**config.mk**
```make
export PLATFORM = ihp-sg13g2
export DESIGN_NAME = pr_bus_arbiter
export DESIGN_NICKNAME = d
export VERILOG_FILES = /design/src/rtl/pr_bus_pkg.sv /design/src/rtl/rr_arb2.sv /design/src/rtl/pr_bus_arbiter.sv
export SDC_FILE = /design/constraint.sdc
export NUM_CORES = 1
export LEC_CHECK = 0
export ABC_AREA = 1
export BUFFER_PORTS_ARGS = -buffer_cell sg13g2_buf_2
export CAP_MARGIN = 20
export CORE_UTILIZATION = 50
export CTS_CLUSTER_SIZE = 5
export DETAILED_ROUTE_END_ITERATION = 8
export PLACE_DENSITY_LB_ADDON = 0.05
export SYNTH_ARGS = -nofsm -noshare
export SYNTH_HDL_FRONTEND = slang
export SYNTH_SLANG_ARGS = --single-unit
```
**constraint.sdc**
```tcl
create_clock -name clk -period 3.6 [get_ports clk]
set_input_delay 0.72 -clock clk [delete_from_list [all_inputs] [get_ports clk]]
set_output_delay 0.72 -clock clk [all_outputs]
set_load 0.01 [all_outputs]
```
**src/rtl/pr_bus_pkg.sv**
```systemverilog
// pr_bus_pkg: shared FSM states, master ids, default timer bases and address decode for the bus arbiter
package pr_bus_pkg;
  typedef enum logic [1:0] {IDLE, ACCESS, RESP} state_t;
  localparam logic M0 = 1'b0;
  localparam logic M1 = 1'b1;
  localparam logic [31:0] TIMER0_BASE_DEF = 32'h0000_7F00;
  localparam logic [31:0] TIMER1_BASE_DEF = 32'h0000_7F10;
  function automatic logic [1:0] decode_hit(input logic [31:0] addr, input logic [31:0] t0, input logic [31:0] t1);
    return (addr[31:4] == t0[31:4]) ? 2'b01 : (addr[31:4] == t1[31:4]) ? 2'b10 : 2'b00;
  endfunction
endpackage

```
**src/rtl/rr_arb2.sv**
```systemverilog
// rr_arb2: two-way round-robin arbiter; a tie goes to the master not granted last
module rr_arb2
  import pr_bus_pkg::*;
(
  input  logic       clk,
  input  logic       reset,
  input  logic [1:0] req,
  input  logic       take,
  output logic [1:0] gnt
);
  logic last;
  logic win;
  always_comb begin
    win = (req[0] & req[1]) ? ~last : req[1];
    gnt = (|req) ? (win ? 2'b10 : 2'b01) : 2'b00;
  end
  always_ff @(posedge clk or posedge reset)
    if (reset) last <= M1;
    else if (take && |req) last <= win;
endmodule

```
**src/rtl/pr_bus_arbiter.sv**
```systemverilog
// pr_bus_arbiter: arbitrates two masters onto two timer devices with a 3-cycle access FSM and registered interrupt pending
module pr_bus_arbiter
  import pr_bus_pkg::*;
#(
  parameter logic [31:0] TIMER0_BASE = TIMER0_BASE_DEF,
  parameter logic [31:0] TIMER1_BASE = TIMER1_BASE_DEF
) (
  input  logic         clk,
  input  logic         reset,
  input  logic         m0_req,
  input  logic         m0_we,
  input  logic [31:0]  m0_addr,
  input  logic [31:0]  m0_wd,
  output logic         m0_done,
  output logic [31:0]  m0_rd,
  output logic         m0_err,
  input  logic         m1_req,
  input  logic         m1_we,
  input  logic [31:0]  m1_addr,
  input  logic [31:0]  m1_wd,
  output logic         m1_done,
  output logic [31:0]  m1_rd,
  output logic         m1_err,
  output logic [1:0]   dev_sel,
  output logic         dev_we,
  output logic [1:0]   dev_addr,
  output logic [31:0]  dev_wd,
  input  logic [31:0]  dev_rd0,
  input  logic [31:0]  dev_rd1,
  input  logic [1:0]   irq_dev,
  output logic [15:10] Pr_IP
);
  state_t      state, state_nx;
  logic [1:0]  gnt;
  logic        win_q, we_q, err_q;
  logic [1:0]  sel_q, idx_q;
  logic [31:0] wd_q, rd_q;
  logic [31:0] addr_c;
  logic [1:0]  hit_c;
  logic        err_c, acc, resp;
  rr_arb2 u_arb (
    .clk   (clk),
    .reset (reset),
    .req   ({m1_req, m0_req}),
    .take  (state == IDLE),
    .gnt   (gnt)
  );
  always_comb begin
    addr_c   = gnt[1] ? m1_addr : m0_addr;
    hit_c    = decode_hit(addr_c, TIMER0_BASE, TIMER1_BASE);
    err_c    = (hit_c == 2'b00) || (addr_c[1:0] != 2'b00) || (addr_c[3:2] == 2'b11);
    state_nx = (state == IDLE) ? ((|gnt) ? ACCESS : IDLE) : (state == ACCESS) ? RESP : IDLE;
    acc      = (state == ACCESS) && !err_q;
    resp     = (state == RESP);
    dev_sel  = acc ? sel_q : 2'b00;
    dev_we   = acc & we_q;
    dev_addr = (state == ACCESS) ? idx_q : 2'b00;
    dev_wd   = (state == ACCESS) ? wd_q : 32'h0;
    m0_done  = resp & (win_q == M0);
    m1_done  = resp & (win_q == M1);
    m0_rd    = m0_done ? rd_q : 32'h0;
    m1_rd    = m1_done ? rd_q : 32'h0;
    m0_err   = m0_done & err_q;
    m1_err   = m1_done & err_q;
  end
  always_ff @(posedge clk or posedge reset)
    if (reset) state <= IDLE;
    else state <= state_nx;
  // request fields are only sampled in IDLE, so later req changes have no effect
  always_ff @(posedge clk or posedge reset)
    if (reset) begin
      win_q <= M0;
      we_q  <= 1'b0;
      err_q <= 1'b0;
      sel_q <= 2'b00;
      idx_q <= 2'b00;
      wd_q  <= 32'h0;
      rd_q  <= 32'h0;
    end else if (state == IDLE && |gnt) begin
      win_q <= gnt[1];
      we_q  <= gnt[1] ? m1_we : m0_we;
      wd_q  <= gnt[1] ? m1_wd : m0_wd;
      idx_q <= addr_c[3:2];
      sel_q <= hit_c;
      err_q <= err_c;
    end else if (state == ACCESS) begin
      rd_q <= (!we_q && !err_q) ? (sel_q[0] ? dev_rd0 : dev_rd1) : 32'h0;
    end
  always_ff @(posedge clk or posedge reset)
    if (reset) Pr_IP <= 6'b0;
    else Pr_IP <= {4'b0000, irq_dev};
endmodule

```
==> reports/metrics.cfg, run 1 <==
[floorplanning]
die_y_microns=166
die_area_sq_um=27600
core_region_area_sq_um=16800
rows=34
tapCellCount=0
die_w_microns=166
floorplan.initialDensity=0.512
ioPinCount=311

[clocking]
cts.clk_slew.worst_paths_ps=30
cts-resized-gates=0
clock_latency_ps=330
cts_setup_buffers=0
clockBufferDepth=2
numCtsBuffers=17
cts_tree=done
cts.htree.levels=4
hold_buffers=0
clock_sinks=76
clockRootBuffer=buf_4

[logic_synthesis]
syn_avg_cell_area_sq_um=13.3
yosys_most_used_dff=dfrbpq_1
syn-cell-area_sq_um=8590
synth.largest_area_cell=dfrbpq_1
ys_warn_count=1
synth_cell_type_count=25
ys_top_cells_by_area=dfrbpq_1 43%, nand2_1 12%, nor2_1 9.5%
seq_area_frac_synth=0.433
yosys-top-cells-count=143 x nand2_1, 112 x nor2_1, 76 x dfrbpq_1
synth_top_area_share=0.433
synthCells=647
yosysMostFrequentCell=nand2_1
ys_ff_latch=76

[finish]
nets=1192
n_antenna_cell=0
n_fill_cell=889
final_cells=994
fin_area_sq_um=11700
syn2layout_area_growth_pct=36.4
final_layout_size_suffix_gt1_frac=0.364

[grt]
grtUsageTotal=0.112
antenna_found_initial=0
grt_pass1_vias=5223
grt_pass1_wl_mm=35.2
grt_start_max_net_pins=17
grt_overflow_total=0

[pwr]
p_per_area_nw_per_um2=245
power.total_mw=2.87
p_leak_nw=385
ir_drop_mv=3.83

[status]
status=complete, but fails checks
failed_checks=max-fanout violations

[timing]
fin_crit_sh=0.665
report.final.slew_viol_count=0
fanout_violations=1
hold_violations=0
tns_ps=0
rsz0062_at_grt=no
worst_pin_slew_ps=332
period_needed_ps=2390
setup_viol=0
slew_headroom=0.868
max_freq_mhz=418
finClkSkew_ps=6.70

[setup_path]
rrSetupSlack_ps=1850
crit_type=flop to output port
end_kind=output port
startpoint_type=flop
cp_max_fo=8
cp.arrival_ps=1670
cp.required_ps=2880

[placed_design]
place_inst=973
port_buffers=306
place_area_sq_um=11300
gp_congestion=0.590
hpwl_mm=20.0

[detailed_routing]
detail_route.vias_per_cell=5.07
post_drt_wl_per_cell_microns=23.4
num_vias=5042
dr.first_iter.drc_count=215
wirelength_mm=23.2
drt_pass1_iterations=5
drcViolationCount=0
ant_nets=0

[min_path]
hold_path_class=flop to flop

[run]
drv_cap=0

==> cells in the final DEF (no fill, tap or decap) <==
| cell | Yosys | layout |
|---|---|---|
| nand2_1 | 143 | 143 |
| tielo | 1 | 4 |
| nand3_1 | 35 | 35 |
| nand2b_1 | 39 | 39 |
| and3_1 | 3 | 3 |
| inv_1 | 53 | 57 |
| buf_2 | 1 | 306 |
| nor3_2 | 1 | 1 |
| nand2_2 | 1 | 1 |
| nor2_1 | 112 | 112 |
| and2_1 | 1 | 1 |
| a21oi_1 | 3 | 3 |
| nor2_2 | 3 | 3 |
| dfrbpq_1 | 76 | 76 |
| nor2b_2 | 1 | 1 |
| buf_4 | 4 | 1 |
| buf_1 | 24 | 57 |
| inv_2 | 1 | 1 |
| buf_8 | 11 | 16 |
| inv_4 | 1 | 1 |
| o21ai_1 | 67 | 67 |
| inv_8 | 1 | 1 |
| nor2b_1 | 34 | 34 |
| nand2b_2 | 30 | 30 |
| mux2_1 | 1 | 1 |
==> metrics by stage <==
step	utilization	setup WS (ps)	hold WS (ps)
2_1_floorplan	-	1350	270
3_3_place_gp	0.674	1430	293
3_5_place_dp	0.674	1350	290
4_1_cts	0.698	1200	300
5_1_grt	0.698	1060	322
6_report	0.698	1210	306
==> critical path: stages (launching register included) <==
cell and delay, ps:
dfrbpq_1 200, inv_2 40, nand2_1 40, nor2_1 50
inv_1 130, buf_1 170, buf_1 180, buf_1 190
buf_1 190, nor2_1 60, buf_2 90
==> registers in the layout, summed over array words and instances, names as in the netlist <==
name / flops
we_q: 1
rd_q: 32
err_q: 1
wd_q: 32
win_q: 1
sel_q: 2
u_arb.last: 1
state: 2
Pr_IP: 2
idx_q: 2
==> final timing paths <==
| check | start | endpoint | cells after the start |
|---|---|---|---|
| worst max-delay path | state[0] | m1_rd[3] | 10 |
| worst min-delay path | sel_q[1] | sel_q[1] | 2 |
| worst max register to register | state[1] | wd_q[0] | 11 |
| worst min register to register | sel_q[1] | sel_q[1] | 2 |
| max in group asynchronous | reset | rd_q[22] | 5 |
| min in group asynchronous | reset | wd_q[28] | 2 |
==> metal layers <==
layer   routed length [microns]  vias to the layer above  GRT usage
Metal5                        0                        -          0
Metal4                      574                        0          0
Metal3                    10200                       97      0.172
Metal2                    12500                     2212      0.290
Metal1                        -                     2733          -
==> logic make-up (layout without fill, tap and decap cells) <==
logic type	count (synthesis)	after routing	synth area share
other	1	4	0.000844
buffers and inverters	96	440	0.0961
DFF	76	76	0.433
AOI/OAI and AO/OA	70	70	0.0739
and+or+nand+nor	403	403	0.394
muxes	1	1	0.00211
==> final cells by class <==
type	instances	area (sq um)	area share
Clock inverter	4	21.8	0.00186
Sequential cell	76	3720	0.318
Inverter	56	325	0.0277
Clock buffer	17	392	0.0334
Timing Repair Buffer	363	3190	0.272
Multi-Input combinational cell	474	4040	0.345
Tie cell	4	29.0	0.00248
==> where the power goes <==
part / internal [mW] / switching, mW
Combinational: 0.371 / 0.440
Sequential: 1.43 / 0.0694
Clock: 0.338 / 0.216
Total: 2.14 / 0.725
(Power assumes the default switching activity.)
==> inputs of run 2 (changes only) <==
- ABC_AREA: 1 -> 0
- CORE_UTILIZATION: 50 -> 45
- clock period: 3.6 -> 2.45 ns (I/O delays scaled with it)
==> run 2 against run 1 <==
The run still ends with max-fanout violations unresolved. Critical endpoint is now m0_rd[27]. Power grew 44%. Critical path type unchanged. Sequential cell count did not move. Largest power group unchanged. Largest cell class is now sequential cells. Wire length is 4.2% lower.
==> reports/metrics.cfg, run 2 <==
[placed_design]
gp_congestion=0.630  ; was 0.590
place_ws_ps=752  ; was 1350 ps
place_area_sq_um=10500  ; was 11300 sq um
place_inst=814  ; was 973
port_buffers=306  ; unchanged
hpwl_mm=19.1  ; was 20.0 mm

[status]
status=complete, but fails checks  ; unchanged
failed_checks=max-fanout violations  ; unchanged

[setup_path]
startpoint_type=flop  ; unchanged
cp_max_fo=8  ; unchanged
crit_type=flop to output port  ; unchanged
end_kind=output port  ; unchanged
cp.required_ps=1960  ; was 2880 ps
rrSetupSlack_ps=1080  ; was 1850 ps
cp.arrival_ps=1510  ; was 1670 ps

[logic_synthesis]
synth_xor_area_frac=0  ; unchanged
seq_area_frac_synth=0.474  ; was 0.433
yosysMostFrequentCell=and2_1  ; was nand2_1
synthCells=489  ; was 647
yosys-top-cells-count=87 x and2_1, 76 x dfrbpq_1, 68 x inv_1  ; was 143 x nand2_1, 112 x nor2_1, 76 x dfrbpq_1
yosys_most_used_dff=dfrbpq_1  ; unchanged
ys_top_cells_by_area=dfrbpq_1 47%, and2_1 10%, a22oi_1 9.2%  ; was dfrbpq_1 43%, nand2_1 12%, nor2_1 9.5%
synth_cell_type_count=31  ; was 25
synth.largest_area_cell=dfrbpq_1  ; unchanged
ys_warn_count=1  ; unchanged
syn_avg_cell_area_sq_um=16.1  ; was 13.3 sq um
synth_top_area_share=0.474  ; was 0.433
synth-simple-area-share=0.183  ; was 0.394
synth_comb_area_leader=simple AND/OR/NAND/NOR gates  ; unchanged
synthMuxAreaShare=0.0854  ; was 0.00211
ys_ff_latch=76  ; unchanged
syn-cell-area_sq_um=7860  ; was 8590 sq um
synth_compound_area_frac=0.138  ; was 0.0739

[detailed_routing]
post_drt_wl_per_cell_microns=26.7  ; was 23.4 microns
detail_route.vias_per_cell=5.22  ; was 5.07
ant_nets=0  ; unchanged
drt_pass1_iterations=4  ; was 5
drcViolationCount=0  ; unchanged
dr.first_iter.drc_count=222  ; was 215
wirelength_mm=22.3  ; was 23.2 mm
num_vias=4355  ; was 5042

[finish]
nets=1033  ; was 1192
final_layout_size_suffix_gt1_frac=0.399  ; was 0.364
final_cell_mix=308 x buf_2, 87 x and2_1, 76 x dfrbpq_1, 72 x inv_1, 67 x a22oi_1  ; was 306 x buf_2, 143 x nand2_1, 112 x nor2_1, 76 x dfrbpq_1, 67 x o21ai_1
fin_util=0.647  ; was 0.698
syn2layout_area_growth_pct=39.2  ; was 36.4%
n_antenna_cell=0  ; unchanged
fin_area_sq_um=10900  ; was 11700 sq um
final_cells=835  ; was 994
n_fill_cell=912  ; was 889
reg_top3=rd_q: 32 flops, wd_q: 32 flops  ; unchanged
final_common_cell=buf_2  ; unchanged

[floorplanning]
core_region_area_sq_um=16900  ; was 16800 sq um
die_y_microns=167  ; was 166 microns
tapCellCount=0  ; unchanged
rows=34  ; unchanged
die_area_sq_um=27900  ; was 27600 sq um
die_w_microns=167  ; was 166 microns
ioPinCount=311  ; unchanged
floorplan.initialDensity=0.465  ; was 0.512

[pwr]
combPwrFrac=0.272  ; was 0.283
p_sw_mw=1.06  ; was 0.725 mW
p_per_area_nw_per_um2=377  ; was 245 nW/um^2
ir_drop_mv=6.35  ; was 3.83 mV
power.total_mw=4.12  ; was 2.87 mW
clkPwrFrac=0.198  ; was 0.193
sw_frac_of_total=0.256  ; was 0.253
p_leak_nw=443  ; was 385 nW
p_int_mw=3.07  ; was 2.14 mW
power_frac_seq=0.530  ; was 0.524

[timing]
fanout_violations=1  ; unchanged
report.final.slew_viol_count=0  ; unchanged
tns_ps=0  ; unchanged
worst_pin_slew_ps=403  ; was 332 ps
period_needed_ps=2000
hold_violations=0  ; unchanged
fin_crit_sh=0.817
finClkSkew_ps=6.02  ; was 6.70 ps
setup_viol=0  ; unchanged
slew_headroom=0.839  ; was 0.868
hold_slack_ps=244  ; was 306 ps
finalWorstSetupSlack_ps=447  ; was 1210 ps
rsz0062_at_grt=no  ; unchanged
max_freq_mhz=499

[clocking]
clockRootBuffer=buf_4  ; unchanged
cts_setup_buffers=0  ; unchanged
hold_buffers=0  ; unchanged
numCtsBuffers=17  ; unchanged
clockBufferDepth=2  ; unchanged
cts_tree=done  ; unchanged
cts.clk_slew.worst_paths_ps=30  ; about the same
clock_sinks=76  ; unchanged
clock_latency_ps=330  ; about the same
cts-resized-gates=0  ; unchanged
cts.htree.levels=4  ; unchanged

[grt]
grtUsageTotal=0.105  ; was 0.112
grt_pass1_vias=4654  ; was 5223
grt_pass1_wl_mm=32.8  ; was 35.2 mm
antenna_found_initial=0  ; unchanged
grt_overflow_total=0  ; unchanged
grt_start_max_net_pins=17  ; unchanged

[run]
drv_cap=0  ; unchanged

[min_path]
hold_path_class=primary input to flop  ; was flop to flop

run 2: cell count changes after synthesis, sizes merged, moves of 30 or more:
cell,before,now
a22oi,0,67
and2,1,87
mux2,1,37
nand2,144,7
nand2b,69,2
nand3,35,1
nor2,115,31
o21ai,67,37
run 2: per-layer routing:
metal / routed length, microns / global-route usage / vias to the layer above
Metal5: 0 / 0 / -
Metal4: 302 / 0 / 0
Metal3: 9990 / 0.168 / 70
Metal2: 12000 / 0.262 / 1908
Metal1: - / - / 2377
run 2: layout make-up:
type                            instances  area (sq um)  share of cell area
Sequential cell                        76          3720               0.340
Timing Repair Buffer                  362          3190               0.291
Multi-Input combinational cell        301          3190               0.292
Tie cell                                4          29.0             0.00265
Clock buffer                           17           392              0.0358
Inverter                               71           396              0.0362
Clock inverter                          4          21.8             0.00199
run 2: path summary, 6_finish.rpt:
check | startpoint | endpoint | cells past startpoint
setup / recovery | state[1] | m0_rd[27] | 6
hold / removal | irq_dev[1] | Pr_IP[11] | 1
setup reg to reg | state[1] | rd_q[24] | 7
hold reg to reg | sel_q[1] | sel_q[1] | 2
max in group asynchronous | reset | rd_q[19] | 5
min in group asynchronous | reset | Pr_IP[11] | 2
run 2: power by group through the flow:
stage / clock (mW) / combinational (mW) / sequential, mW
2_1_floorplan: 0 / 0.789 / 2.18
5_1_grt: 0.885 / 1.25 / 2.20
3_3_place_gp: 0 / 1.10 / 2.20
4_1_cts: 0.835 / 1.13 / 2.18
3_5_place_dp: 0 / 1.13 / 2.20
6_report: 0.818 / 1.12 / 2.18
run 2: cell families after synthesis:
kind of cell / after synthesis
AO/OA/AOI/OAI: 106
buffers and inverters: 111
flip-flops: 76
multiplexers: 37
other: 1
AND/OR/NAND/NOR: 158
run 2: worst max-delay path, cell delays in order (launching register included):
cell and delay, ps:
dfrbpq_1 210, nor2b_1 150, nor2b_1 240, buf_1 180, buf_1 180, and2_1 130, buf_2 90
==> inputs of run 3 (changes only) <==
- ABC_AREA: 0 -> 1
- CORE_UTILIZATION: 45 -> 42
- clock period: 2.45 -> 1.8 ns (I/O delays scaled with it)
==> run 3 against run 2 <==
The flow still finishes with violations (max-fanout violations). Clock power up 130%. Final area up 11%. Global-route usage down 0.50 points. Via count up 15%. Final cell count up 20%. Count of clock-buffer cells in the layout unchanged. Sequential share of layout area down 3.4 points. Critical path depth up 1. Critical path type unchanged. Highest routed layer unchanged.
==> reports/metrics.cfg, run 3 (synthesis gave the netlist of run 1 again) <==
[timing]
slew_headroom=0.869  ; was 0.839
period_needed_ps=1650
rsz0062_at_grt=no  ; unchanged
fanout_violations=1  ; unchanged
worst_pin_slew_ps=329  ; was 403 ps
setup_viol=0  ; unchanged
hold_violations=0  ; unchanged
max_freq_mhz=608
tns_ps=0  ; unchanged
report.final.slew_viol_count=0  ; unchanged
finClkSkew_ps=4.57  ; was 6.02 ps
fin_crit_sh=0.914

[pwr]
clkPwrFrac=0.289  ; was 0.198
p_per_area_nw_per_um2=538  ; was 377 nW/um^2
p_sw_mw=1.58  ; was 1.06 mW
sw_frac_of_total=0.242  ; was 0.256
ir_drop_mv=8.18  ; was 6.35 mV
power_frac_seq=0.460  ; was 0.530
combPwrFrac=0.251  ; was 0.272
p_leak_nw=563  ; was 443 nW
p_int_mw=4.96  ; was 3.07 mW

[detailed_routing]
post_drt_wl_per_cell_microns=24.1  ; was 26.7 microns
ant_nets=0  ; unchanged
dr.first_iter.drc_count=198  ; was 222
wirelength_mm=24.2  ; was 22.3 mm
drt_pass1_iterations=4  ; unchanged
drcViolationCount=0  ; unchanged
detail_route.vias_per_cell=5.01  ; was 5.22
num_vias=5028  ; was 4355

[finish]
final_cell_mix=311 x buf_2, 143 x nand2_1, 110 x nor2_1, 76 x dfrbpq_1, 67 x o21ai_1  ; was 308 x buf_2, 87 x and2_1, 76 x dfrbpq_1, 72 x inv_1, 67 x a22oi_1
reg_top3=rd_q: 32 flops, wd_q: 32 flops  ; unchanged
syn2layout_area_growth_pct=41.5  ; was 39.2%
final_layout_size_suffix_gt1_frac=0.371  ; was 0.399
nets=1201  ; was 1033
n_antenna_cell=0  ; unchanged
fin_util=0.610  ; was 0.647
final_common_cell=buf_2  ; unchanged

[placed_design]
hpwl_mm=20.7  ; was 19.1 mm
port_buffers=306  ; unchanged
gp_congestion=0.566  ; was 0.630

[floorplanning]
rows=37  ; was 34
floorplan.initialDensity=0.431  ; was 0.465
die_w_microns=178  ; was 167 microns
tapCellCount=0  ; unchanged
core_region_area_sq_um=19900  ; was 16900 sq um
ioPinCount=311  ; unchanged
die_area_sq_um=31700  ; was 27900 sq um
die_y_microns=178  ; was 167 microns

[clocking]
clock_latency_ps=290  ; was 330 ps
clockBufferDepth=2  ; unchanged
clockRootBuffer=buf_8  ; was buf_4
cts.clk_slew.worst_paths_ps=30  ; about the same
cts_setup_buffers=0  ; unchanged
clock_sinks=76  ; unchanged
numCtsBuffers=17  ; unchanged
hold_buffers=0  ; unchanged
cts.htree.levels=4  ; unchanged
cts_tree=done  ; unchanged

[setup_path]
cp.required_ps=1440  ; was 1960 ps
startpoint_type=flop  ; unchanged
crit_start=state[1]  ; unchanged
crit_end=m1_rd[5]  ; was m0_rd[27]
cp_max_fo=8  ; unchanged
cp.arrival_ps=1290  ; was 1510 ps
rrSetupSlack_ps=460  ; was 1080 ps
crit_type=flop to output port  ; unchanged
reg2reg_from=state[0]  ; was state[1]
critical_path.reg2reg.endpoint=rd_q[4]  ; was rd_q[24]
end_kind=output port  ; unchanged
reg2regPathDepth=7  ; unchanged

[status]
failed_checks=max-fanout violations  ; unchanged
status=complete, but fails checks  ; unchanged

[grt]
antenna_found_initial=0  ; unchanged
grtUsageTotal=0.0997  ; was 0.105
grt_overflow_total=0  ; unchanged
grt_pass1_vias=5400  ; was 4654
grt_start_max_net_pins=17  ; unchanged
grt_pass1_wl_mm=35.7  ; was 32.8 mm

[min_path]
holdPathStages=1  ; unchanged
hold_path_class=primary input to flop  ; unchanged

[run]
drv_cap=0  ; unchanged

## run 3: changes by cell type in the layout (fill, tap and decap cells not counted), moves of 16 or more
cell and delta:
inv_1 -18, nor2_1 +79, o21ai_1 +30, a22oi_1 -67, nand2b_1 +38, nand2b_2 +29, nand2_1 +137, nand3_1 +34
and2_1 -86, nor2b_1 +25, mux2_1 -36, buf_16 +16
## run 3: routing by layer
metal / global-route usage / wire length [microns] / vias to the layer above
Metal1: - / - / 2746
Metal2: 0.246 / 13100 / 2242
Metal3: 0.161 / 10900 / 40
Metal4: 0 / 202 / 0
Metal5: 0 / 0 / -
## run 3: worst min path at each step
stage               start  slack, ps         to
2_1_floorplan    sel_q[1]        270   sel_q[1]
3_3_place_gp     sel_q[1]        280   sel_q[1]
3_5_place_dp     sel_q[1]        290   sel_q[1]
5_1_grt        irq_dev[0]        120  Pr_IP[10]
6_report       irq_dev[0]        150  Pr_IP[10]
4_1_cts        irq_dev[0]        140  Pr_IP[10]
## run 3: critical path, cell delays in order (launching register included)
cell,delay [ps]
dfrbpq_1,220
nand2_1,110
nor2_2,90
inv_2,90
buf_2,140
buf_1,150
nor2_1,90
buf_2,100
## run 3: power by group through the flow
stage	clock network, mW	logic [mW]	registers, mW
2_1_floorplan	0	1.16	2.97
3_3_place_gp	0	1.62	3.02
3_5_place_dp	0	1.66	3.02
4_1_cts	1.92	1.66	3.01
5_1_grt	1.99	1.83	3.03
6_report	1.89	1.64	3.01
## run 3: layout make-up
cell class | count | area, sq um
fillers | 1132 | 7770
multi-input cells | 474 | 4050
flip-flops and latches | 76 | 3720
repair buffers | 372 | 3260
clock buffers | 17 | 749
inverters | 56 | 330
tie cells | 4 | 29.0
clock inverters | 4 | 21.8
## run 3: what timing repair did
item	CTS	global route
setup endpoints to repair	0	25
gates resized for setup	0	5
hold endpoints to repair	0	0
## run 3: through the flow
stage | instance area (sq um) | total power [mW] | cells | hold slack [ps] | worst slack [ps]
6_report | 12200 | 6.55 | 1003 | 154 | 155
5_1_grt | 12200 | 6.86 | 1003 | 125 | 25.2
4_1_cts | 12200 | 6.59 | 1003 | 135 | 39.0
3_5_place_dp | 11400 | 4.68 | 982 | 291 | 360
3_3_place_gp | 11400 | 4.65 | 982 | 283 | 395
2_1_floorplan | 8620 | 4.13 | 650 | 270 | 571
